The PDK used here is IHP SG13G2 with a modified .lib file: the timing, capacitance and power values were changed, while the .lef, .gds and wire RC files are unchanged. All results below are for the modified .lib, and differ from what the original PDK gives.

<file path="src/rtl/ps2_pkg.sv">
// Shared constants and helpers for the PS/2 keyboard receiver and decoder.
package ps2_pkg;

   localparam logic [7:0] PS2_BREAK  = 8'hF0;
   localparam logic [7:0] PS2_EXT    = 8'hE0;
   localparam int         FRAME_BITS = 11;

   // Lowercase ASCII for scan-code set 2; anything not listed maps to 0x00.
   function automatic logic [7:0] scan_to_ascii(input logic [7:0] code);
      logic [7:0] ascii;
      case (code)
         8'h1C: ascii = 8'h61;  8'h32: ascii = 8'h62;  8'h21: ascii = 8'h63;
         8'h23: ascii = 8'h64;  8'h24: ascii = 8'h65;  8'h2B: ascii = 8'h66;
         8'h34: ascii = 8'h67;  8'h33: ascii = 8'h68;  8'h43: ascii = 8'h69;
         8'h3B: ascii = 8'h6A;  8'h42: ascii = 8'h6B;  8'h4B: ascii = 8'h6C;
         8'h3A: ascii = 8'h6D;  8'h31: ascii = 8'h6E;  8'h44: ascii = 8'h6F;
         8'h4D: ascii = 8'h70;  8'h15: ascii = 8'h71;  8'h2D: ascii = 8'h72;
         8'h1B: ascii = 8'h73;  8'h2C: ascii = 8'h74;  8'h3C: ascii = 8'h75;
         8'h2A: ascii = 8'h76;  8'h1D: ascii = 8'h77;  8'h22: ascii = 8'h78;
         8'h35: ascii = 8'h79;  8'h1A: ascii = 8'h7A;
         8'h45: ascii = 8'h30;  8'h16: ascii = 8'h31;  8'h1E: ascii = 8'h32;
         8'h26: ascii = 8'h33;  8'h25: ascii = 8'h34;  8'h2E: ascii = 8'h35;
         8'h36: ascii = 8'h36;  8'h3D: ascii = 8'h37;  8'h3E: ascii = 8'h38;
         8'h46: ascii = 8'h39;
         8'h29: ascii = 8'h20;  8'h5A: ascii = 8'h0D;
         default: ascii = 8'h00;
      endcase
      return ascii;
   endfunction

   // Odd parity: data bits plus parity bit must contain an odd number of ones.
   function automatic logic odd_parity_ok(input logic [7:0] data, input logic par);
      return ^{data, par};
   endfunction

endpackage

</file>
<file path="src/rtl/ps2_rx.sv">
// PS/2 frame receiver: line synchronisers, falling-edge detect, shift register, timeout.
// Parity enforcement is enabled by defining PS2_PARITY_CHECK_EN.
module ps2_rx
   import ps2_pkg::*;
#(
   parameter int TIMEOUT_CYCLES = 50000
) (
   input  logic       clk,
   input  logic       rst,
   input  logic       ps2_clk,
   input  logic       ps2_data,
   output logic [7:0] rx_byte,
   output logic       rx_valid
);

   localparam int TW = $clog2(TIMEOUT_CYCLES + 1);
`ifdef PS2_PARITY_CHECK_EN
   localparam logic CHECK_PARITY = 1'b1;
`else
   localparam logic CHECK_PARITY = 1'b0;
`endif

   logic [2:0]            clk_sync_r;
   logic [1:0]            data_sync_r;
   logic [3:0]            bit_cnt_r;
   logic [FRAME_BITS-2:0] shift_r;
   logic [TW-1:0]         idle_cnt_r;
   logic [7:0]            rx_byte_r;
   logic                  rx_valid_r;
   logic                  fall_s;
   logic                  last_bit_s;
   logic                  timeout_s;
   logic                  frame_ok_s;
   logic [FRAME_BITS-1:0] frame_s;

   // Bit 0 of the frame ends up at frame_s[0] once all eleven bits are in.
   assign fall_s     = clk_sync_r[2] & ~clk_sync_r[1];
   assign frame_s    = {data_sync_r[1], shift_r};
   assign last_bit_s = (bit_cnt_r == 4'(FRAME_BITS - 1));
   assign timeout_s  = (idle_cnt_r == TW'(TIMEOUT_CYCLES - 1));

   // Frame acceptance: start low, stop high, and optionally odd parity.
   always_comb begin
      frame_ok_s = ~frame_s[0] & frame_s[10] &
                   (odd_parity_ok(frame_s[8:1], frame_s[9]) | ~CHECK_PARITY);
   end

   // Synchronisers, frame shifting and stall timeout.
   always_ff @(posedge clk) begin
      if (rst) begin
         clk_sync_r  <= 3'b111;
         data_sync_r <= 2'b11;
         bit_cnt_r   <= 4'd0;
         shift_r     <= '0;
         idle_cnt_r  <= '0;
         rx_byte_r   <= 8'h00;
         rx_valid_r  <= 1'b0;
      end else begin
         clk_sync_r  <= {clk_sync_r[1:0], ps2_clk};
         data_sync_r <= {data_sync_r[0], ps2_data};
         rx_valid_r  <= 1'b0;
         if (fall_s) begin
            shift_r    <= frame_s[FRAME_BITS-1:1];
            idle_cnt_r <= '0;
            if (last_bit_s) begin
               bit_cnt_r  <= 4'd0;
               rx_valid_r <= frame_ok_s;
               rx_byte_r  <= frame_s[8:1];
            end else begin
               bit_cnt_r <= bit_cnt_r + 4'd1;
            end
         end else if (bit_cnt_r != 4'd0) begin
            if (timeout_s) begin
               bit_cnt_r  <= 4'd0;
               idle_cnt_r <= '0;
            end else begin
               idle_cnt_r <= idle_cnt_r + TW'(1);
            end
         end else begin
            idle_cnt_r <= '0;
         end
      end
   end

   assign rx_byte  = rx_byte_r;
   assign rx_valid = rx_valid_r;

endmodule

</file>
<file path="src/rtl/ps2_kbd_decoder.sv">
// PS/2 keyboard decoder: tracks E0/F0 prefixes and presents last make code, ASCII, key-held.
// Optional parity enforcement in the receiver via PS2_PARITY_CHECK_EN.
module ps2_kbd_decoder
   import ps2_pkg::*;
#(
   parameter int TIMEOUT_CYCLES = 50000
) (
   input  logic       clk,
   input  logic       rst,
   input  logic       ps2_clk,
   input  logic       ps2_data,
   output logic [7:0] ps2_scanout,
   output logic [7:0] ps2_out,
   output logic       putdown
);

   logic [7:0] rx_byte_s;
   logic       rx_valid_s;

   logic [7:0] scan_r,  scan_s;
   logic [7:0] ascii_r, ascii_s;
   logic       held_r,  held_s;
   logic       brk_r,   brk_s;
   logic       ext_r,   ext_s;

   ps2_rx #(.TIMEOUT_CYCLES(TIMEOUT_CYCLES)) u_rx (
      .clk      (clk),
      .rst      (rst),
      .ps2_clk  (ps2_clk),
      .ps2_data (ps2_data),
      .rx_byte  (rx_byte_s),
      .rx_valid (rx_valid_s)
   );

   // Decoder state register.
   always_ff @(posedge clk) begin
      if (rst) begin
         scan_r  <= 8'h00;
         ascii_r <= 8'h00;
         held_r  <= 1'b0;
         brk_r   <= 1'b0;
         ext_r   <= 1'b0;
      end else begin
         scan_r  <= scan_s;
         ascii_r <= ascii_s;
         held_r  <= held_s;
         brk_r   <= brk_s;
         ext_r   <= ext_s;
      end
   end

   // Next-state: prefixes arm flags, a release only drops the key currently shown.
   always_comb begin
      scan_s  = scan_r;
      ascii_s = ascii_r;
      held_s  = held_r;
      brk_s   = brk_r;
      ext_s   = ext_r;
      if (rx_valid_s) begin
         case (rx_byte_s)
            PS2_EXT:   ext_s = 1'b1;
            PS2_BREAK: brk_s = 1'b1;
            default: begin
               if (brk_r) begin
                  if (rx_byte_s == scan_r) begin
                     held_s = 1'b0;
                  end else begin
                     held_s = held_r;
                  end
                  brk_s = 1'b0;
                  ext_s = 1'b0;
               end else begin
                  scan_s  = rx_byte_s;
                  held_s  = 1'b1;
                  ascii_s = ext_r ? 8'h00 : scan_to_ascii(rx_byte_s);
                  ext_s   = 1'b0;
               end
            end
         endcase
      end else begin
         scan_s = scan_r;
      end
   end

   // Outputs come straight from the state registers.
   always_comb begin
      ps2_scanout = scan_r;
      ps2_out     = ascii_r;
      putdown     = held_r;
   end

endmodule

</file>
<file path="config.mk">
export PLATFORM = ihp-sg13g2
export DESIGN_NAME = ps2_kbd_decoder
export DESIGN_NICKNAME = d
export VERILOG_FILES = /design/src/rtl/ps2_pkg.sv /design/src/rtl/ps2_rx.sv /design/src/rtl/ps2_kbd_decoder.sv
export SDC_FILE = /design/constraint.sdc
export NUM_CORES = 1
export LEC_CHECK = 0
export BUFFER_PORTS_ARGS = -buffer_cell sg13g2_buf_2
export CORE_ASPECT_RATIO = 1.5
export CORE_MARGIN = 20
export CORE_UTILIZATION = 62
export DETAILED_ROUTE_END_ITERATION = 16
export GPL_TIMING_DRIVEN = 0
export LIB_FILES = /design/modified/sg13g2_stdcell_typ_1p20V_25C.lib
export PLACE_DENSITY = 0.83
export REMOVE_ABC_BUFFERS = 1
export SLEW_MARGIN = 20
export SYNTH_ARGS = -nofsm -noshare
export SYNTH_HDL_FRONTEND = slang
export SYNTH_SLANG_ARGS = --single-unit
</file>
<file path="constraint.sdc">
create_clock -name clk -period 2.4 [get_ports clk]
set_clock_uncertainty 0.15 [all_clocks]
set_input_delay 0.48 -clock clk [delete_from_list [all_inputs] [get_ports clk]]
set_output_delay 0.48 -clock clk [all_outputs]
set_load 0.01 [all_outputs]
</file>
<file path="ihp-sg13g2_excerpts/config.mk">
# Some lines of ihp-sg13g2/config.mk
# The design's config.mk overrides what is set with ?=.
export DONT_USE_CELLS += \
sg13g2_lgcp_1 \
sg13g2_sighold \
sg13g2_slgcp_1 \
sg13g2_dfrbp_2
export MIN_ROUTING_LAYER    ?= Metal2
export MAX_ROUTING_LAYER    ?= Metal5
</file>
<file path="ihp-sg13g2_excerpts/tech.lef">
# Some lines of ihp-sg13g2/lef/sg13g2_tech.lef
LAYER Metal2
  TYPE ROUTING ;
  DIRECTION VERTICAL ;
  PITCH 0.48 ;
  WIDTH 0.20 ;
END Metal2
LAYER Metal3
  TYPE ROUTING ;
  DIRECTION HORIZONTAL ;
  PITCH 0.42 ;
  WIDTH 0.20 ;
END Metal3
LAYER Metal4
  TYPE ROUTING ;
  DIRECTION VERTICAL ;
  PITCH 0.48 ;
  WIDTH 0.20 ;
END Metal4
LAYER Metal5
  TYPE ROUTING ;
  DIRECTION HORIZONTAL ;
  PITCH 0.42 ;
  WIDTH 0.20 ;
END Metal5
# Some lines of ihp-sg13g2/lef/sg13g2_stdcell.lef
SITE CoreSite
  CLASS CORE ;
  SIZE 0.48 BY 3.78 ;
END CoreSite
</file>
<file path="ihp-sg13g2_excerpts/setRC.tcl">
# Some lines of ihp-sg13g2/setRC.tcl
# kohm/um and pF/um, for estimates until the routed wires are extracted.
set_layer_rc -layer Metal2 -resistance 2.53519E-03 -capacitance 1.69121E-04
set_layer_rc -layer Metal3 -resistance 1.54329E-03 -capacitance 1.82832E-04
set_layer_rc -layer Metal4 -resistance 6.31424E-04 -capacitance 1.66454E-04
set_layer_rc -layer Metal5 -resistance 6.84051E-04 -capacitance 8.57431E-05
set_wire_rc -signal -resistance 2.07259E-03 -capacitance 1.73072E-04
set_wire_rc -clock -resistance 2.48603E-03 -capacitance 1.44812E-04
</file>
<file path="ihp-sg13g2_excerpts/modified/cells.lib">
/* modified .lib: these are not the original PDK's values */
/* An excerpt, not the whole library; the values are the modified ones that the flow read. It holds,
   for a selection of cell families, the type with the most total area after synthesis of run 1.
   Some cells of the worst setup path after synthesis of run 1 are included. Some of that path's
   arcs have their delay table, with only the index points near the path's slews and loads. Where
   several tables fit an arc's edges, the slowest sets its delay; tables that set no delay on this
   path are left out. The other tables are samples, cut to their first index points. Other cells,
   attributes and tables are omitted. */
/* /design/modified/sg13g2_stdcell_typ_1p20V_25C.lib (modified) */
library (sg13g2_stdcell_typ_1p20V_25C) {
  delay_model : table_lookup;
  capacitive_load_unit (1,pf);
  leakage_power_unit : "1pW";
  time_unit : "1ns";
  voltage_unit : "1V";
  nom_voltage : 1.2;
  power_lut_template (POWER_7x7ds1) {
    variable_1 : input_transition_time;
    variable_2 : total_output_net_capacitance;
  }
  lu_table_template (TIMING_DELAY_7x7ds1) {
    variable_1 : input_net_transition;
    variable_2 : total_output_net_capacitance;
  }
  power_lut_template (passive_POWER_7x1ds1) {
    variable_1 : input_transition_time;
  }
  cell (sg13g2_a21oi_1) {
    area : 9.072;
    cell_leakage_power : 188.887;
    pin (Y) {
      direction : "output";
      function : "!((A1*A2)+B1)";
      max_capacitance : 0.3;
      timing () {
        related_pin : "A1";
        timing_sense : negative_unate;
        timing_type : combinational;
        cell_rise (TIMING_DELAY_7x7ds1) {
          index_1 ("0.0186, 0.0966");
          index_2 ("0.001, 0.0234, 0.039");
          values ( \
            "0.0820928, 0.31273, 0.470288", \
            "0.127134, 0.369533, 0.527833" \
          );
        }
      }
      internal_power () {
        related_pin : "B1";
        rise_power (POWER_7x7ds1) {
          index_1 ("0.0186, 0.0966");
          index_2 ("0.001, 0.0234, 0.039");
          values ( \
            "0.0020284, 0.00243311, 0.00239577", \
            "0.00197463, 0.00220801, 0.00225145" \
          );
        }
      }
    }
    pin (A1) {
      direction : "input";
      capacitance : 0.00379754;
    }
    pin (A2) {
      direction : "input";
      capacitance : 0.00384236;
    }
    pin (B1) {
      direction : "input";
      capacitance : 0.00362665;
    }
  }
  cell (sg13g2_and2_1) {
    area : 9.072;
    cell_leakage_power : 129.353;
    pin (X) {
      direction : "output";
      function : "(A*B)";
      max_capacitance : 0.3;
    }
    pin (A) {
      direction : "input";
      capacitance : 0.00244086;
    }
    pin (B) {
      direction : "input";
      capacitance : 0.00243468;
    }
  }
  cell (sg13g2_and4_1) {
    area : 14.5152;
    pin (X) {
      direction : "output";
      function : "(A*B*C*D)";
      max_capacitance : 0.3;
      timing () {
        related_pin : "C";
        timing_sense : positive_unate;
        timing_type : combinational;
        cell_rise (TIMING_DELAY_7x7ds1) {
          index_1 ("0.0186, 0.0966, 0.174");
          index_2 ("0.001, 0.0234, 0.039");
          values ( \
            "0.202159, 0.326149, 0.393378", \
            "0.244338, 0.368759, 0.436463", \
            "0.276486, 0.402617, 0.470505" \
          );
        }
      }
    }
    pin (A) {
      direction : "input";
      capacitance : 0.00227498;
    }
    pin (B) {
      direction : "input";
      capacitance : 0.00239596;
    }
    pin (C) {
      direction : "input";
      capacitance : 0.00239154;
    }
    pin (D) {
      direction : "input";
      capacitance : 0.00239918;
    }
  }
  cell (sg13g2_buf_1) {
    area : 7.2576;
    cell_leakage_power : 124.658;
    pin (X) {
      direction : "output";
      function : "A";
      max_capacitance : 0.3;
    }
    pin (A) {
      direction : "input";
      capacitance : 0.0026029;
    }
  }
  cell (sg13g2_buf_4) {
    area : 14.5152;
    pin (X) {
      direction : "output";
      function : "A";
      max_capacitance : 1.2;
      timing () {
        related_pin : "A";
        timing_sense : positive_unate;
        timing_type : combinational;
        cell_rise (TIMING_DELAY_7x7ds1) {
          index_1 ("0.0186, 0.0966");
          index_2 ("0.001, 0.0936, 0.156");
          values ( \
            "0.0850352, 0.175766, 0.228593", \
            "0.135074, 0.227225, 0.279776" \
          );
        }
      }
    }
    pin (A) {
      direction : "input";
      capacitance : 0.00425747;
    }
  }
  cell (sg13g2_dfrbpq_1) {
    area : 48.9888;
    cell_leakage_power : 959.77;
    pin (Q) {
      direction : "output";
      function : "IQ";
      max_capacitance : 0.3;
      timing () {
        related_pin : "CLK";
        timing_sense : non_unate;
        timing_type : rising_edge;
        cell_rise (TIMING_DELAY_7x7ds1) {
          index_1 ("0.0186, 0.0966, 0.174");
          index_2 ("0.001, 0.0234, 0.039");
          values ( \
            "0.148496, 0.210478, 0.251628", \
            "0.184189, 0.246717, 0.287977", \
            "0.208574, 0.270987, 0.312237" \
          );
        }
      }
    }
    pin (CLK) {
      direction : "input";
      capacitance : 0.00249271;
      internal_power () {
        rise_power (passive_POWER_7x1ds1) {
          index_1 ("0.0186, 0.0966");
          values ( \
            "0.00640714, 0.00618309" \
          );
        }
      }
    }
    pin (D) {
      direction : "input";
      capacitance : 0.00127766;
    }
    pin (RESET_B) {
      direction : "input";
      capacitance : 0.00457799;
    }
    ff (IQ,IQN) {
      clear : "RESET_B'";
      clocked_on : "CLK";
      next_state : "D";
    }
  }
  cell (sg13g2_inv_1) {
    area : 5.4432;
    cell_leakage_power : 83.7943;
    pin (Y) {
      direction : "output";
      function : "!(A)";
      max_capacitance : 0.3;
      timing () {
        related_pin : "A";
        timing_sense : negative_unate;
        timing_type : combinational;
        cell_rise (TIMING_DELAY_7x7ds1) {
          index_1 ("0.0186, 0.0966, 0.174");
          index_2 ("0.001, 0.0234");
          values ( \
            "0.0240607, 0.0993294", \
            "0.0466051, 0.149033", \
            "0.0578674, 0.188405" \
          );
        }
      }
    }
    pin (A) {
      direction : "input";
      capacitance : 0.00266673;
    }
  }
  cell (sg13g2_mux2_1) {
    area : 18.144;
    cell_leakage_power : 460.654;
    pin (X) {
      direction : "output";
      function : "(!S*A0)+(S*A1)";
      max_capacitance : 0.3;
      timing () {
        related_pin : "A0";
        timing_sense : positive_unate;
        timing_type : combinational;
        cell_rise (TIMING_DELAY_7x7ds1) {
          index_1 ("0.0186, 0.0966");
          index_2 ("0.001, 0.0234, 0.039");
          values ( \
            "0.0979808, 0.185564, 0.240616", \
            "0.142025, 0.230021, 0.285192" \
          );
        }
      }
    }
    pin (A0) {
      direction : "input";
      capacitance : 0.00314202;
    }
    pin (A1) {
      direction : "input";
      capacitance : 0.00325961;
    }
    pin (S) {
      direction : "input";
      capacitance : 0.00570685;
    }
  }
  cell (sg13g2_nand2_1) {
    area : 7.2576;
    cell_leakage_power : 152.742;
    pin (Y) {
      direction : "output";
      function : "!(A*B)";
      max_capacitance : 0.3;
      internal_power () {
        related_pin : "B";
        rise_power (POWER_7x7ds1) {
          index_1 ("0.0186, 0.0966");
          index_2 ("0.001, 0.0234");
          values ( \
            "0.00130434, 0.001403", \
            "0.00120234, 0.00131197" \
          );
        }
      }
    }
    pin (A) {
      direction : "input";
      capacitance : 0.00274163;
    }
    pin (B) {
      direction : "input";
      capacitance : 0.00282921;
    }
  }
  cell (sg13g2_nand4_1) {
    area : 10.8864;
    pin (Y) {
      direction : "output";
      function : "!(A*B*C*D)";
      max_capacitance : 0.3;
      timing () {
        related_pin : "C";
        timing_sense : negative_unate;
        timing_type : combinational;
        cell_fall (TIMING_DELAY_7x7ds1) {
          index_1 ("0.0186, 0.0966");
          index_2 ("0.001, 0.0234");
          values ( \
            "0.130663, 0.424238", \
            "0.172986, 0.473718" \
          );
        }
      }
      timing () {
        related_pin : "D";
        timing_sense : negative_unate;
        timing_type : combinational;
        cell_fall (TIMING_DELAY_7x7ds1) {
          index_1 ("0.174, 0.3294, 0.6408");
          index_2 ("0.001, 0.0234, 0.039");
          values ( \
            "0.208725, 0.517169, 0.720859", \
            "0.251608, 0.584125, 0.792936", \
            "0.309596, 0.696922, 0.920042" \
          );
        }
      }
    }
    pin (A) {
      direction : "input";
      capacitance : 0.00272748;
    }
    pin (B) {
      direction : "input";
      capacitance : 0.00285982;
    }
    pin (C) {
      direction : "input";
      capacitance : 0.00287762;
    }
    pin (D) {
      direction : "input";
      capacitance : 0.00284937;
    }
  }
  cell (sg13g2_nor2_1) {
    area : 7.2576;
    cell_leakage_power : 90.3866;
    pin (Y) {
      direction : "output";
      function : "!(A+B)";
      max_capacitance : 0.3;
    }
    pin (A) {
      direction : "input";
      capacitance : 0.0035576;
    }
    pin (B) {
      direction : "input";
      capacitance : 0.0034153;
    }
  }
  cell (sg13g2_nor2_2) {
    area : 10.8864;
    pin (Y) {
      direction : "output";
      function : "!(A+B)";
      max_capacitance : 0.3;
      timing () {
        related_pin : "B";
        timing_sense : negative_unate;
        timing_type : combinational;
        cell_rise (TIMING_DELAY_7x7ds1) {
          index_1 ("0.0966, 0.174, 0.3294, 0.6408");
          index_2 ("0.001, 0.0234");
          values ( \
            "0.0768615, 0.198531", \
            "0.0925975, 0.240803", \
            "0.114421, 0.305446", \
            "0.143073, 0.397115" \
          );
        }
      }
    }
    pin (A) {
      direction : "input";
      capacitance : 0.00678988;
    }
    pin (B) {
      direction : "input";
      capacitance : 0.00655705;
    }
  }
  cell (sg13g2_o21ai_1) {
    area : 9.072;
    cell_leakage_power : 122.841;
    pin (Y) {
      direction : "output";
      function : "!((A1+A2)*B1)";
      max_capacitance : 0.3;
      timing () {
        related_pin : "A1";
        timing_sense : negative_unate;
        timing_type : combinational;
        cell_rise (TIMING_DELAY_7x7ds1) {
          index_1 ("0.0186, 0.0966, 0.174");
          index_2 ("0.001, 0.0234, 0.039");
          values ( \
            "0.0782046, 0.261644, 0.387251", \
            "0.111558, 0.299557, 0.425496", \
            "0.133244, 0.332005, 0.458405" \
          );
        }
      }
    }
    pin (A1) {
      direction : "input";
      capacitance : 0.00414701;
    }
    pin (A2) {
      direction : "input";
      capacitance : 0.00410894;
    }
    pin (B1) {
      direction : "input";
      capacitance : 0.00394784;
    }
  }
  cell (sg13g2_or4_1) {
    area : 14.5152;
    cell_leakage_power : 136.52;
    pin (X) {
      direction : "output";
      function : "(A+B+C+D)";
      max_capacitance : 0.3;
      timing () {
        related_pin : "A";
        timing_sense : positive_unate;
        timing_type : combinational;
        cell_rise (TIMING_DELAY_7x7ds1) {
          index_1 ("0.0186, 0.0966, 0.174");
          index_2 ("0.001, 0.0234");
          values ( \
            "0.102676, 0.20853", \
            "0.168158, 0.273779", \
            "0.213406, 0.320905" \
          );
        }
      }
    }
    pin (A) {
      direction : "input";
      capacitance : 0.00307954;
    }
    pin (B) {
      direction : "input";
      capacitance : 0.00297161;
    }
    pin (C) {
      direction : "input";
      capacitance : 0.00293262;
    }
    pin (D) {
      direction : "input";
      capacitance : 0.00283493;
    }
  }
  cell (sg13g2_tiehi) {
    area : 7.2576;
    cell_leakage_power : 98.7124;
    pin (L_HI) {
      direction : "output";
      function : "1";
    }
  }
  cell (sg13g2_xor2_1) {
    area : 14.5152;
    cell_leakage_power : 203.299;
    pin (X) {
      direction : "output";
      function : "(A^B)";
      max_capacitance : 0.3;
      timing () {
        related_pin : "B";
        timing_sense : positive_unate;
        timing_type : combinational;
        when : "!A";
        cell_fall (TIMING_DELAY_7x7ds1) {
          index_1 ("0.0966, 0.174");
          index_2 ("0.001, 0.0234");
          values ( \
            "0.19519, 0.303689", \
            "0.232173, 0.343403" \
          );
        }
      }
    }
    pin (A) {
      direction : "input";
      capacitance : 0.00597508;
    }
    pin (B) {
      direction : "input";
      capacitance : 0.00534103;
    }
  }
}
</file>
The following results are with the modified .lib, not the original.
## The excerpt's cells in the synthesized netlist of run 1

Instances and area:

| cell | number | total area (um^2) |
|---|---|---|
| dfrbpq_1 | 69 | 3,380.2 |
| nand2_1 | 78 | 566.1 |
| a21oi_1 | 50 | 453.6 |
| o21ai_1 | 32 | 290.3 |
| buf_1 | 39 | 283.0 |
| nor2_1 | 38 | 275.8 |
| mux2_1 | 15 | 272.2 |
| xor2_1 | 18 | 261.3 |
| nand4_1 | 16 | 174.2 |
| inv_1 | 22 | 119.8 |
| and2_1 | 10 | 90.7 |
| or4_1 | 6 | 87.1 |
| and4_1 | 2 | 29.0 |
| buf_4 | 2 | 29.0 |
| nor2_2 | 2 | 21.8 |
| tiehi | 1 | 7.3 |
| types not in the excerpt (18) | 137 | 1,447.4 |
| all cells | 537 | 7,788.7 |

## Cell delays on the worst setup path before layout of run 1

No wires, ideal clock.

| launch | value |
|---|---|
| kind | register -> register |
| launch clock arrival | 0.0000 ns |

Arcs:

| cell | arc | edge in and out | input transition (ns) | load (pF) | cell delay (ns) |
|---|---|---|---|---|---|
| dfrbpq_1 | CLK to Q | rise to rise | 0.0000 | 0.0114 | 0.1688 |
| and4_1 | C to X | rise to rise | 0.0543 | 0.0044 | 0.2405 |
| buf_4 | A to X | rise to rise | 0.0668 | 0.0199 | 0.1347 |
| nand4_1 | C to Y | rise to fall | 0.0467 | 0.0183 | 0.3744 |
| nor2_2 | B to Y | fall to rise | 0.3824 | 0.0142 | 0.2379 |
| nand4_1 | D to Y | rise to fall | 0.2038 | 0.0053 | 0.2764 |
| xor2_1 | B to X | fall to fall | 0.1738 | 0.0064 | 0.2588 |
| nor2_2 | B to Y | fall to rise | 0.1449 | 0.0013 | 0.0883 |

| at the end point | value |
|---|---|
| arrival | 1.7798 ns |
| data required time | 2.1249 ns |
| setup slack | 0.3451 ns |

The following results are with the modified .lib, not the original.
==> results of run 1 <==
[path summary, 6_finish.rpt]
check / from / endpoint / cells after the start
max: u_rx.clk_sync_r[1] / register / 11
min: ps2_data / u_rx.data_sync_r[0] / 2
max reg2reg: u_rx.clk_sync_r[1] / register / 11
min reg2reg: u_rx.shift_r[0] / u_rx.rx_valid / 1
[kinds of logic after synthesis]
group | after synthesis
AOI/OAI and AO/OA | 106
xor gates and xnor gates | 30
buffers and inverters | 71
DFF | 69
muxes | 15
other | 2
and+or+nand+nor | 244
[through the flow]
step	std cells	TNS (ps)
floorplan	556	-6750
global placement	575	-39400
detailed placement	632	-14730
CTS	673	-8.37
global route	693	-951
finish	693	-106
[per-layer routing]
metal,vias up,global-route usage [%],routed length [um],share of wire [%]
Metal5,-,0,67,0.39
Metal4,12,2.13,2910,17
Metal3,413,10.7,5700,33
Metal2,1939,29.2,8680,50
Metal1,2127,-,-,-
[report_power, final]
part / total, mW / internal [mW] / switching [mW]
sequential: 0.901 / 0.898 / 0.00226
clock: 0.891 / 0.561 / 0.330
combinational: 0.0548 / 0.0127 / 0.0419
[critical path: stages (launching register included)]
cell and delay (ps):
sg13g2_dfrbpq_2 180, sg13g2_nand2b_1 170, sg13g2_buf_2 160, sg13g2_buf_8 110
sg13g2_nor4_2 190, sg13g2_buf_2 210, sg13g2_buf_8 140, sg13g2_buf_16 90
sg13g2_mux2_2 290, sg13g2_a221oi_1 390, sg13g2_o21ai_1 180, sg13g2_o21ai_1 90
[cell usage after synthesis (all sizes together)]
cell type and instances:
xnor2 12, a21oi 51, or3 2, a22oi 13, o21ai 32, a221oi 7
tiehi 1, xor2 18, nand4 16, nand3b 7, nand2 78, and4 2
and2 10, nand3 33, or2 8, tielo 1, inv 22, buf 49
nor4 7, nor3 11, a21o 3, mux2 15, or4 6, nor2 40
nor2b 14, nand2b 9, dfrbpq 69, and3 1
[cell usage in the layout, fill, tap and decap left out, drive strengths merged]
cell type and count:
a22oi 13, or3 2, or4 6, inv 22, nand3 33, nor2b 14
nand4 16, and4 2, dfrbpq 69, a21o 3, and2 10, nor4 7
nand2b 9, mux2 15, or2 8, nand2 78, tiehi 69, nor3 11
a221oi 7, buf 137, tielo 1, a21oi 51, nand3b 7, xnor2 12
nor2 40, and3 1, o21ai 32, xor2 18
[final cells by class]
class | count | area, um^2 | share of cell area (%)
Sequential cell | 69 | 3380 | 35.3
Clock buffer | 28 | 472 | 4.93
Multi-Input combinational cell | 395 | 3970 | 41.4
Tie cell | 70 | 508 | 5.31
Timing Repair Buffer | 109 | 1110 | 11.6
Inverter | 22 | 132 | 1.38
[repair_timing]
action,in CTS,in global routing
pin swaps,17,11
setup endpoints to repair,37,27
resized for setup,33,31
setup buffers,13,21
==> out/summary.md, run 1 <==
The first detailed-routing pass ran for 4 iterations. The die span in y was 177 um; the net count of the finished layout was 688. Of the cells placed in the final design, the portion with a size suffix greater than 1 is 12.4%. The number of setup violations in the final report was 2; the average routed wire per standard cell was 25.0 um.

The tools report the startpoint class of the critical path as a register. In this run, distinct cell masters in the synthesized netlist total 34. The count of warnings emitted by yosys was 1; the reported leakage power was 337 nW. The tools report the final-report hold violation count as 0. Of the synthesized area, sequential elements account for 43.4%. TritonCTS built the clock tree. Ranked by total cell area, the synthesized netlist is headed by sg13g2_dfrbpq_1 (43%), sg13g2_nand2_1 (7.3%), sg13g2_a21oi_1 (5.8%).

Initial antenna violation count: 0. The tightest hold path in the finished design has a slack of 91.4 ps. The remaining max-slew budget at the tightest pin was 81.9%. The tool flagged a number of max-cap violations equal to 0. The number of hold buffers added after CTS was 0. Timing would allow up to 403 MHz. In this run the core area contains 35 standard-cell rows. STA classifies the critical path endpoint as a register. The mux cell area share after synthesis works out to 3.49%. OpenSTA, run right after detailed placement, puts the worst setup slack at -800 ps.

The number of global-route vias before repair came out at 3911. The initial core utilization is 64.6%. The synthesized area divided by synthesized cell count came out at 14.5 um^2. The count of input and output buffers came out at 19. The design draws 1.85 mW. Setup repair after global routing could not meet its margin everywhere. The synthesized design devotes to its leading area cell type 43.4% of total area.

The number of max-fanout violations in the final report is 1. The core region is 12100 um^2. Along the worst path, the maximum fanout reaches 8. The number of antenna diodes in the final layout is 0. The global route total overflow is 0, and the xor/xnor cell area share of the yosys netlist is 5.59%. The worst-case setup margin in the final layout is -80.4 ps, and the maximum buffer depth of the clock tree is 2. Entering global routing, the biggest net connects 17 pins. The synthesized design contains 69 register bits. The wire length of the first global-routing pass is 25400 um. The detail route stage leaves a number of antenna-violating nets equal to 0. The tools report the CTS root buffer as sg13g2_buf_4. The combinational family with the most area after synthesis is simple AND/OR/NAND/NOR gates. The placed instances occupy a cell area of 8480 um^2. The flow ran to the end, but the final reports show violations.

The run gives 0.00225 V as the peak supply drop. 21 I/O pins were placed. TritonCTS created 17 clock buffers. The logs give 23300 um^2 for the total die area and 0 for the number of DRC violations after detailed routing. The area of the mapped netlist is 7790 um^2. During tapcell insertion the tool placed 0 well taps. Detailed routing inserted a total of 4491 vias.

The shortest clock period the worst path allows after layout was 2480 ps. The die is 132 um wide. The tools report the number of pins with negative max-slew slack in the final report as 0.

The insertion delay of the later-clocked pin in the worst-skew pair was 440 ps. Across all register-to-register paths, the minimum setup slack is -80 ps. The H-tree generated during clock tree synthesis spans 4 levels. The total number of clock tree sinks was 69. In the synthesized netlist, the number of instances is 537. The total power divided by cell area was 193 nW/um^2.

Data on the critical path is required at its endpoint by 2560 ps. The biggest area contributor in the post-synthesis netlist is sg13g2_dfrbpq_1. The startpoint-to-endpoint class of the critical path was register to register. The final reports fail on max-fanout violations, negative setup slack. The clock edge transition at the registers on the reported setup and hold paths is 50 ps. The half-perimeter wire length after placement is 11900 um. Cells fill 79.3% of the core in the end. For the total routed wirelength, the log shows 17400 um. The class of the tightest hold or removal check was input port to register.

The synthesis-to-finish area growth was 22.9%. The share of the clock period used by the worst path after layout came out at 103%. The run gives 9.79% as the total routing resource utilization after global routing. The via count normalized by instance count is 6.48. The fill cell instance count of the final layout is 498.

The compound-cell area share of the yosys netlist was 13.3%. Routability-driven placement finished with a final weighted congestion of 0.486. For the pin with the worst max-slew slack, the measured transition is 454 ps. Of the total synthesized cell area, the portion taken by AND, OR, NAND and NOR gates is 27.5%. The final cell area excluding filler cells is 9570 um^2, and the endpoint arrival time on the critical path is 2640 ps. The DRC marker count from the first detailed-route iteration was 412.
(Power assumes the default switching activity.)
==> run 2, diff against run 1 <==
--- a/config.mk
+++ b/config.mk
@@ -8,11 +8,12 @@
 export BUFFER_PORTS_ARGS = -buffer_cell sg13g2_buf_2
 export CORE_ASPECT_RATIO = 1.5
 export CORE_MARGIN = 20
-export CORE_UTILIZATION = 62
+export CORE_UTILIZATION = 66
 export DETAILED_ROUTE_END_ITERATION = 16
 export GPL_TIMING_DRIVEN = 0
 export LIB_FILES = /design/modified/sg13g2_stdcell_typ_1p20V_25C.lib
-export PLACE_DENSITY = 0.83
+export PLACE_DENSITY = 0.87
+export RECOVER_POWER = 50
 export REMOVE_ABC_BUFFERS = 1
 export SLEW_MARGIN = 20
 export SYNTH_ARGS = -nofsm -noshare
==> constraint.sdc (replaced) <==
create_clock -name clk -period 2.9 [get_ports clk]
set_clock_uncertainty 0.15 [all_clocks]
set_input_delay 0.58 -clock clk [delete_from_list [all_inputs] [get_ports clk]]
set_output_delay 0.58 -clock clk [all_outputs]
set_load 0.01 [all_outputs]
The following results are with the modified .lib, not the original.
==> run 2 against run 1 <==
Via count fell by 4.0%; the run ends with max-fanout violations unresolved; utilization down 0.17 points; clock power decreased by 17%; final area decreased by 6.1%; first-iteration DRC count increased by 7.5%; hold slack gained 46 ps.
==> out/summary.md, run 2 (synthesized netlist as in run 1, its figures left out) <==
The number of pins with negative max-slew slack in the final report was 0 (unchanged); the Metal4 wire length was 2170 um (-26%). The number of DRC violations after detailed routing is 0 (unchanged), and the proportion of total power due to net switching is 20.1% (-0.13 points). The flow ran to the end, but the final reports show violations. STA classifies the critical path endpoint as a register. The worst hold path terminates at u_rx.rx_valid.

The total area of multi-input combinational cells was 3900 um^2 (-1.7%); the die span in y was 173 um (-2.4%). The net count of the finished layout came out at 656 (-4.7%). The shortest clock period the worst path allows after layout is 2750 ps (+273 ps), and the worst-case setup margin in the final layout is 146 ps (+227 ps). Via count normalized by instance count: 6.52 (+0.62%).

For the fill cell instance count of the final layout, the log shows 506 (+1.6%). For the power share of the clock group, the log shows 48.4% (about the same). The final-report hold violation count was 0 (unchanged). The logs give 430 ps (about the same) for the insertion delay of the later-clocked pin in the worst-skew pair and 17 (unchanged) for the number of buffers created by CTS. The average routed wire per standard cell works out to 23.5 um (-6.1%). The remaining number of nets flagged by the antenna check after routing was 0 (unchanged). The startpoint-to-endpoint class of the critical path was register to register.

The Metal2 layer wirelength in the final routing is 7940 um (-8.6%). The sum of internal, switching and leakage power is 1.52 mW (-18%), and the wire length of the first global-routing pass is 24700 um (-2.5%). The count of input and output buffers came out at 19 (unchanged).

The final reports fail on max-fanout violations. The total routing resource utilization after global routing was 9.82% (+0.033 points). The total power divided by cell area was 169 nW/um^2 (-12%); the final hold slack was 138 ps (+46.4 ps). The total die area was 22300 um^2 (-4.5%). The logs give 0.00241 V (+7.2%) for the peak supply drop and 0 (-2) for the number of setup violations in the final report. The run gives 2900 ps (+260 ps) as the endpoint arrival time on the critical path. The top cell types in the final layout, fill and taps aside, are sg13g2_nand2_1 (78), sg13g2_dfrbpq_1 (69), sg13g2_tiehi (69), sg13g2_buf_1 (63), sg13g2_a21oi_1 (50). The synthesis-to-finish area growth came out at 15.3%.

The worst register-to-register path begins at u_rx.clk_sync_r[1]. The largest net degree at the start of global routing was 17 (unchanged). The total number of clock tree sinks was 69 (unchanged). The number of max-capacitance violations reported came out at 0 (unchanged). The footprint of the flip-flops and latches is 3380 um^2 (about the same). The number of rows created at floorplan is 34 (-2.9%). The startpoint identified for the worst hold timing path is u_rx.shift_r[0]. The tools report the standard cell core area as 11400 um^2 (-5.9%). The tightest min-delay check is of the register to register type.

The remaining max-slew budget at the tightest pin was 79.0% (-2.9 points); the peak per-stage delay on the critical path was 290 ps (-100 ps). The reported leakage power is 308 nW (-8.7%), and the net switching power is 0.307 mW (-18%). For the initial core utilization, the log shows 68.6% (+4.1 points). TritonCTS built the clock tree. The depth of the worst register-to-register path came out at 10 (-1).

The worst setup path is launched from a register. The run gives 4310 (-4.0%) as the via count. The worst-case setup slack after placement was -50.4 ps (+749 ps). Half-perimeter wire length after placement: 12000 um (+0.88%). The DRC marker count from the first detailed-route iteration was 443 (+7.5%); the maximum achievable frequency was 363 MHz (-9.9%). Length of the first detailed-routing pass in iterations: 5 (+1). Final weighted congestion in routability-driven placement: 0.518 (+6.5%). The maximum fanout count along the critical path works out to 8 (unchanged). The reg-to-reg setup timing slack was 150 ps (+230 ps). The required time of the critical path was 3050 ps (+490 ps); the accumulated negative setup slack was 0 ps (+106 ps). The logs give 15600 um (-10%) for the total routed wirelength and 5420 um (-4.9%) for the amount of wire on Metal3 after detailed routing. The library cell used most frequently in the layout, excluding fill and tap cells, is sg13g2_nand2_1.

The critical path goes through nand2b_1 > buf_2 > nor4_2 > buf_2 > buf_1 > nand4_1 > buf_1 > o21ai_1 > a22oi_1 > nand3_1. The portion of total power attributed to sequential cells was 49.0% (+0.2 points); the combinational fraction of design power was 2.7% (-0.3 points). The logs give 21 (unchanged) for the count of pins on the block boundary and 3871 (-1.0%) for the number of global-route vias before repair. The clock edge transition at the registers on the reported setup and hold paths came out at 40 ps (about the same). The logs give 0 (unchanged) for the number of antenna cells inserted and 0 (unchanged) for the well-tap cell count. The final core utilization is 79.1% (-0.17 points), and the fraction of final layout cells with drive strength greater than 1 is 7.41% (-5.0 points).

The slew at the pin with the worst max-slew slack was 527 ps (+73.1 ps); the initial antenna violation count was 0 (unchanged). Share of the clock period used by the worst path after layout: 95.0% (-8.4 points). Cell type of the slowest stage on the worst timing path: sg13g2_a22oi_1. Internal power consumption: 1.22 mW (-17%). The run gives 4 (unchanged) as the H-tree depth.

The most critical setup path has its startpoint at u_rx.clk_sync_r[1]. The maximum buffer depth of the clock tree is 2 (unchanged), and the number of max-fanout violations in the final report is 1 (unchanged). The global route total overflow was 0 (unchanged); the number of instances on the worst hold path was 1 (-1).

CTS root buffer: sg13g2_buf_4. The horizontal extent of the die was 129 um (-2.1%).
-- run 2: changes by cell type in the layout (fill, tap and decap cells not counted), sizes merged --
cell and change:
buf -32
-- run 2: routing by layer --
| layer | track usage [%] | part of all wire, % | vias to the layer above |
|---|---|---|---|
| Metal5 | 0 | 0.21 | - |
| Metal4 | 1.26 | 14 | 5 |
| Metal3 | 12.0 | 35 | 317 |
| Metal2 | 27.7 | 51 | 1933 |
| Metal1 | - | - | 2055 |
-- run 2: worst max path at each step --
stage	to	slack [ps]	depth (start not counted)
6_report	register	150	10
5_1_grt	register	-6	10
4_1_cts	register	10	10
3_5_place_dp	u_rx.idle_cnt_r[15]	-50	9
3_3_place_gp	register	-1540	6
2_1_floorplan	register	-410	6
-- run 2: final cells by class --
cell class / count / area share (%)
clock buffers: 28 / 5.25
tie cells: 70 / 5.66
flip-flops and latches: 69 / 37.6
repair buffers: 77 / 6.73
inverters: 22 / 1.35
multi-input cells: 395 / 43.4
-- run 2: repair_timing --
action,in CTS,in global routing
setup buffers,0,3
resized for setup,1,7
endpoints found under the setup margin,1,16
pin swaps,0,6
hold endpoints to repair,0,0
hold buffers,0,0
-- run 2: power by group through the flow --
stage	Combinational, mW	Clock, mW	Sequential [mW]
global route	0.0459	0.787	0.745
finish	0.0409	0.736	0.745
global placement	0.0311	0	0.755
detailed placement	0.0379	0	0.755
CTS	0.0380	0.745	0.745
floorplan	0.0183	0	0.755
-- run 2: metrics by stage --
| stage | area, um^2 | instances |
|---|---|---|
| 2_1_floorplan | 7900 | 556 |
| 3_3_place_gp | 8070 | 575 |
| 3_5_place_dp | 8470 | 630 |
| 4_1_cts | 8940 | 658 |
| 5_1_grt | 8980 | 661 |
| 6_report | 8980 | 661 |
-- run 2: critical path, delay by kind of cell, from the launching register on --
| kind | cells | cell delay (ps) |
|---|---|---|
| compound gates | 2 | 540 |
| buf+inv | 4 | 850 |
| flops | 1 | 180 |
| simple gates | 4 | 900 |
==> run 3, diff against run 2 <==
--- a/config.mk
+++ b/config.mk
@@ -8,11 +8,10 @@
 export BUFFER_PORTS_ARGS = -buffer_cell sg13g2_buf_2
 export CORE_ASPECT_RATIO = 1.5
 export CORE_MARGIN = 20
-export CORE_UTILIZATION = 66
+export CORE_UTILIZATION = 45
 export DETAILED_ROUTE_END_ITERATION = 16
 export GPL_TIMING_DRIVEN = 0
 export LIB_FILES = /design/modified/sg13g2_stdcell_typ_1p20V_25C.lib
-export PLACE_DENSITY = 0.87
 export RECOVER_POWER = 50
 export REMOVE_ABC_BUFFERS = 1
 export SLEW_MARGIN = 20
The following results are with the modified .lib, not the original.
==> run 3 against run 2 <==
The run still ends with max-fanout violations unresolved; via count down 4.3%; wire length grew 0.71%; worst setup slack worse by 22 ps; die area up 33%; hold slack got worse by 7.9 ps.
==> out/summary.md, run 3 (synthesized netlist as in run 1, its figures left out) <==
The top cell types in the final layout, fill and taps aside, are sg13g2_buf_1 (82), sg13g2_nand2_1 (78), sg13g2_dfrbpq_1 (69), sg13g2_tiehi (69), sg13g2_a21oi_1 (50). The maximum buffer depth of the clock tree is 2 (unchanged). The tightest min-delay check is of the register to register type. The global route total overflow is 0 (unchanged). For the number of setup violations in the final report, the log shows 0 (unchanged). The run gives 4003 (+3.4%) as the number of global-route vias before repair. The layer flagged by global routing as most heavily used is Metal2. The tools report the largest net degree at the start of global routing as 17 (unchanged).

The number of max-capacitance violations reported came out at 0 (unchanged). The logs give 21 (unchanged) for the count of pins on the block boundary and 7.74% (-2.1 points) for the total routing resource utilization after global routing. The peak supply drop was 0.00526 V (+120%). Final-report hold violation count: 0 (unchanged). The number of rows created at floorplan was 41 (+21%); the endpoint arrival time on the critical path was 2890 ps (about the same).

Number of max-fanout violations in the final report: 1 (unchanged). The fraction of final layout cells with drive strength greater than 1 was 4.68% (-2.7 points). The required time of the critical path is 3020 ps (-30 ps). The worst setup path is captured at a register. The via count was 4125 (-4.3%). The share of the clock period used by the worst path after layout is 95.7% (+0.76 points). For the remaining number of nets flagged by the antenna check after routing, the log shows 0 (unchanged).

The run gives 69 (unchanged) as the total number of clock tree sinks. The checks that failed: max-fanout violations. The slew at the pin with the worst max-slew slack was 508 ps (-19.7 ps); the insertion delay of the later-clocked pin in the worst-skew pair was 400 ps (-30 ps). The CTS root buffer was sg13g2_buf_8.

The number of DRC violations after detailed routing was 0 (unchanged); the Metal3 global-route usage was 9.79% (-2.2 points). The tools report the well-tap cell count as 0 (unchanged). For the number of buffers created by CTS, the log shows 17 (unchanged). The logs give 4 (unchanged) for the H-tree depth and 0 (unchanged) for the number of hold buffers added after cts. The logs give 12100 um (+1.0%) for the half-perimeter wire length after placement and 0 (unchanged) for the number of antenna cells inserted. Die span in y: 201 um (+16%). The setup path with the least slack is of type register to register.

The number of pins with negative max-slew slack in the final report is 0 (unchanged). The shortest clock period the worst path allows after layout was 2780 ps (+22.0 ps). The via count normalized by instance count came out at 6.23 (-4.4%). Routing usage on Metal4: 0.985% (-0.27 points). The commonest non-fill, non-tap cell in the layout is sg13g2_buf_1. The total power divided by cell area is 217 nW/um^2 (+28%).

The average routed wire per standard cell is 23.7 um (+0.56%), and the maximum fanout count along the critical path is 8 (unchanged). The DRC marker count from the first detailed-route iteration was 355 (-20%); the maximum achievable frequency was 360 MHz (-0.79%). The remaining max-slew budget at the tightest pin was 79.8% (+0.79 points). The run finished, with violations left. Count of placed standard cells including taps: 632 (+0.32%).

For the final non-filler cell total, the log shows 662 (+0.15%). Total routed wirelength: 15700 um (+0.71%). The horizontal extent of the die is 147 um (+15%), and the sum of internal, switching and leakage power is 2.02 mW (+33%). The wire length of the first global-routing pass came out at 25400 um (+2.6%). TritonCTS built the clock tree. The initial antenna violation count is 0 (unchanged). Relative to the synthesized area, the layout overhead comes to 19.6%. For the final weighted congestion in routability-driven placement, the log shows 0.479 (-7.5%). Setup repair after global routing left no endpoint under its margin.

The run gives 29700 um^2 (+33%) as the total die area. The count of input and output buffers was 19 (unchanged). The startpoint class of the critical path is a register. The standard cell core area was 16600 um^2 (+46%); the clock edge transition at the registers on the reported setup and hold paths was 40 ps (about the same). Metal2 usage in global routing: 22.0% (-5.7 points). The logs give 47.0% (-22 points) for the initial core utilization and 657 (+0.15%) for the net count of the finished layout. The tools report the reported leakage power as 810 nW (+160%). The length of the first detailed-routing pass in iterations came out at 4 (-1).
[run 3: final timing paths]
check                                         from       endpoint  slack (ps)  cells after the start
worst max-delay path            u_rx.clk_sync_r[1]       register         120                     11
worst max register to register  u_rx.clk_sync_r[1]       register         120                     11
worst min register to register     u_rx.shift_r[0]  u_rx.rx_valid         130                      1
worst min-delay path               u_rx.shift_r[0]  u_rx.rx_valid         130                      1
[run 3: timing repair]
item,4_1_cts,5_1_grt
gates resized for setup,2,4
hold endpoints to repair,0,0
pin swaps,1,2
setup buffers,1,1
gates cloned,0,0
endpoints found under the setup margin,4,24
[run 3: power by group]
part           switching, mW  internal [mW]
clock                  0.358          0.878
combinational         0.0324        0.00882
sequential           0.00176          0.745
total                  0.392           1.63
[run 3: metrics by stage]
step | TNS [ps] | hold WS (ps) | instance area [um^2] | utilization (%) | setup slack, ps
after floorplan | -2340 | 97.9 | 7900 | - | -415
after global placement | -22690 | 129 | 8070 | 48.6 | -1710
after detailed placement | -5310 | 125 | 8480 | 51.1 | -381
after CTS | 0 | 131 | 9320 | 56.2 | 11.6
after global routing | 0 | 144 | 9320 | 56.2 | 13.5
final | 0 | 130 | 9320 | 56.2 | 124
[run 3: final cells by class]
class / count / area, um^2
tie cells: 70 / 508
fillers: 966 / 7270
clock buffers: 28 / 829
flip-flops and latches: 69 / 3380
inverters: 22 / 122
repair buffers: 78 / 579
multi-input cells: 395 / 3900
[run 3: metal layers]
| metal | wire [um] | vias to the layer above |
|---|---|---|
| Metal1 | - | 2068 |
| Metal2 | 8300 | 1860 |
| Metal5 | 0 | - |
| Metal4 | 1570 | 0 |
| Metal3 | 5790 | 197 |
[run 3: worst max-delay path, stage by stage, from the launching register on]
cell and delay (ps):
sg13g2_dfrbpq_1 180, sg13g2_nand2b_1 180, sg13g2_buf_2 190, sg13g2_nor4_2 260, sg13g2_buf_2 220, sg13g2_buf_1 200, sg13g2_buf_2 210, sg13g2_mux2_1 310
sg13g2_inv_2 160, sg13g2_a21oi_1 120, sg13g2_a221oi_1 310, sg13g2_nand2_1 180
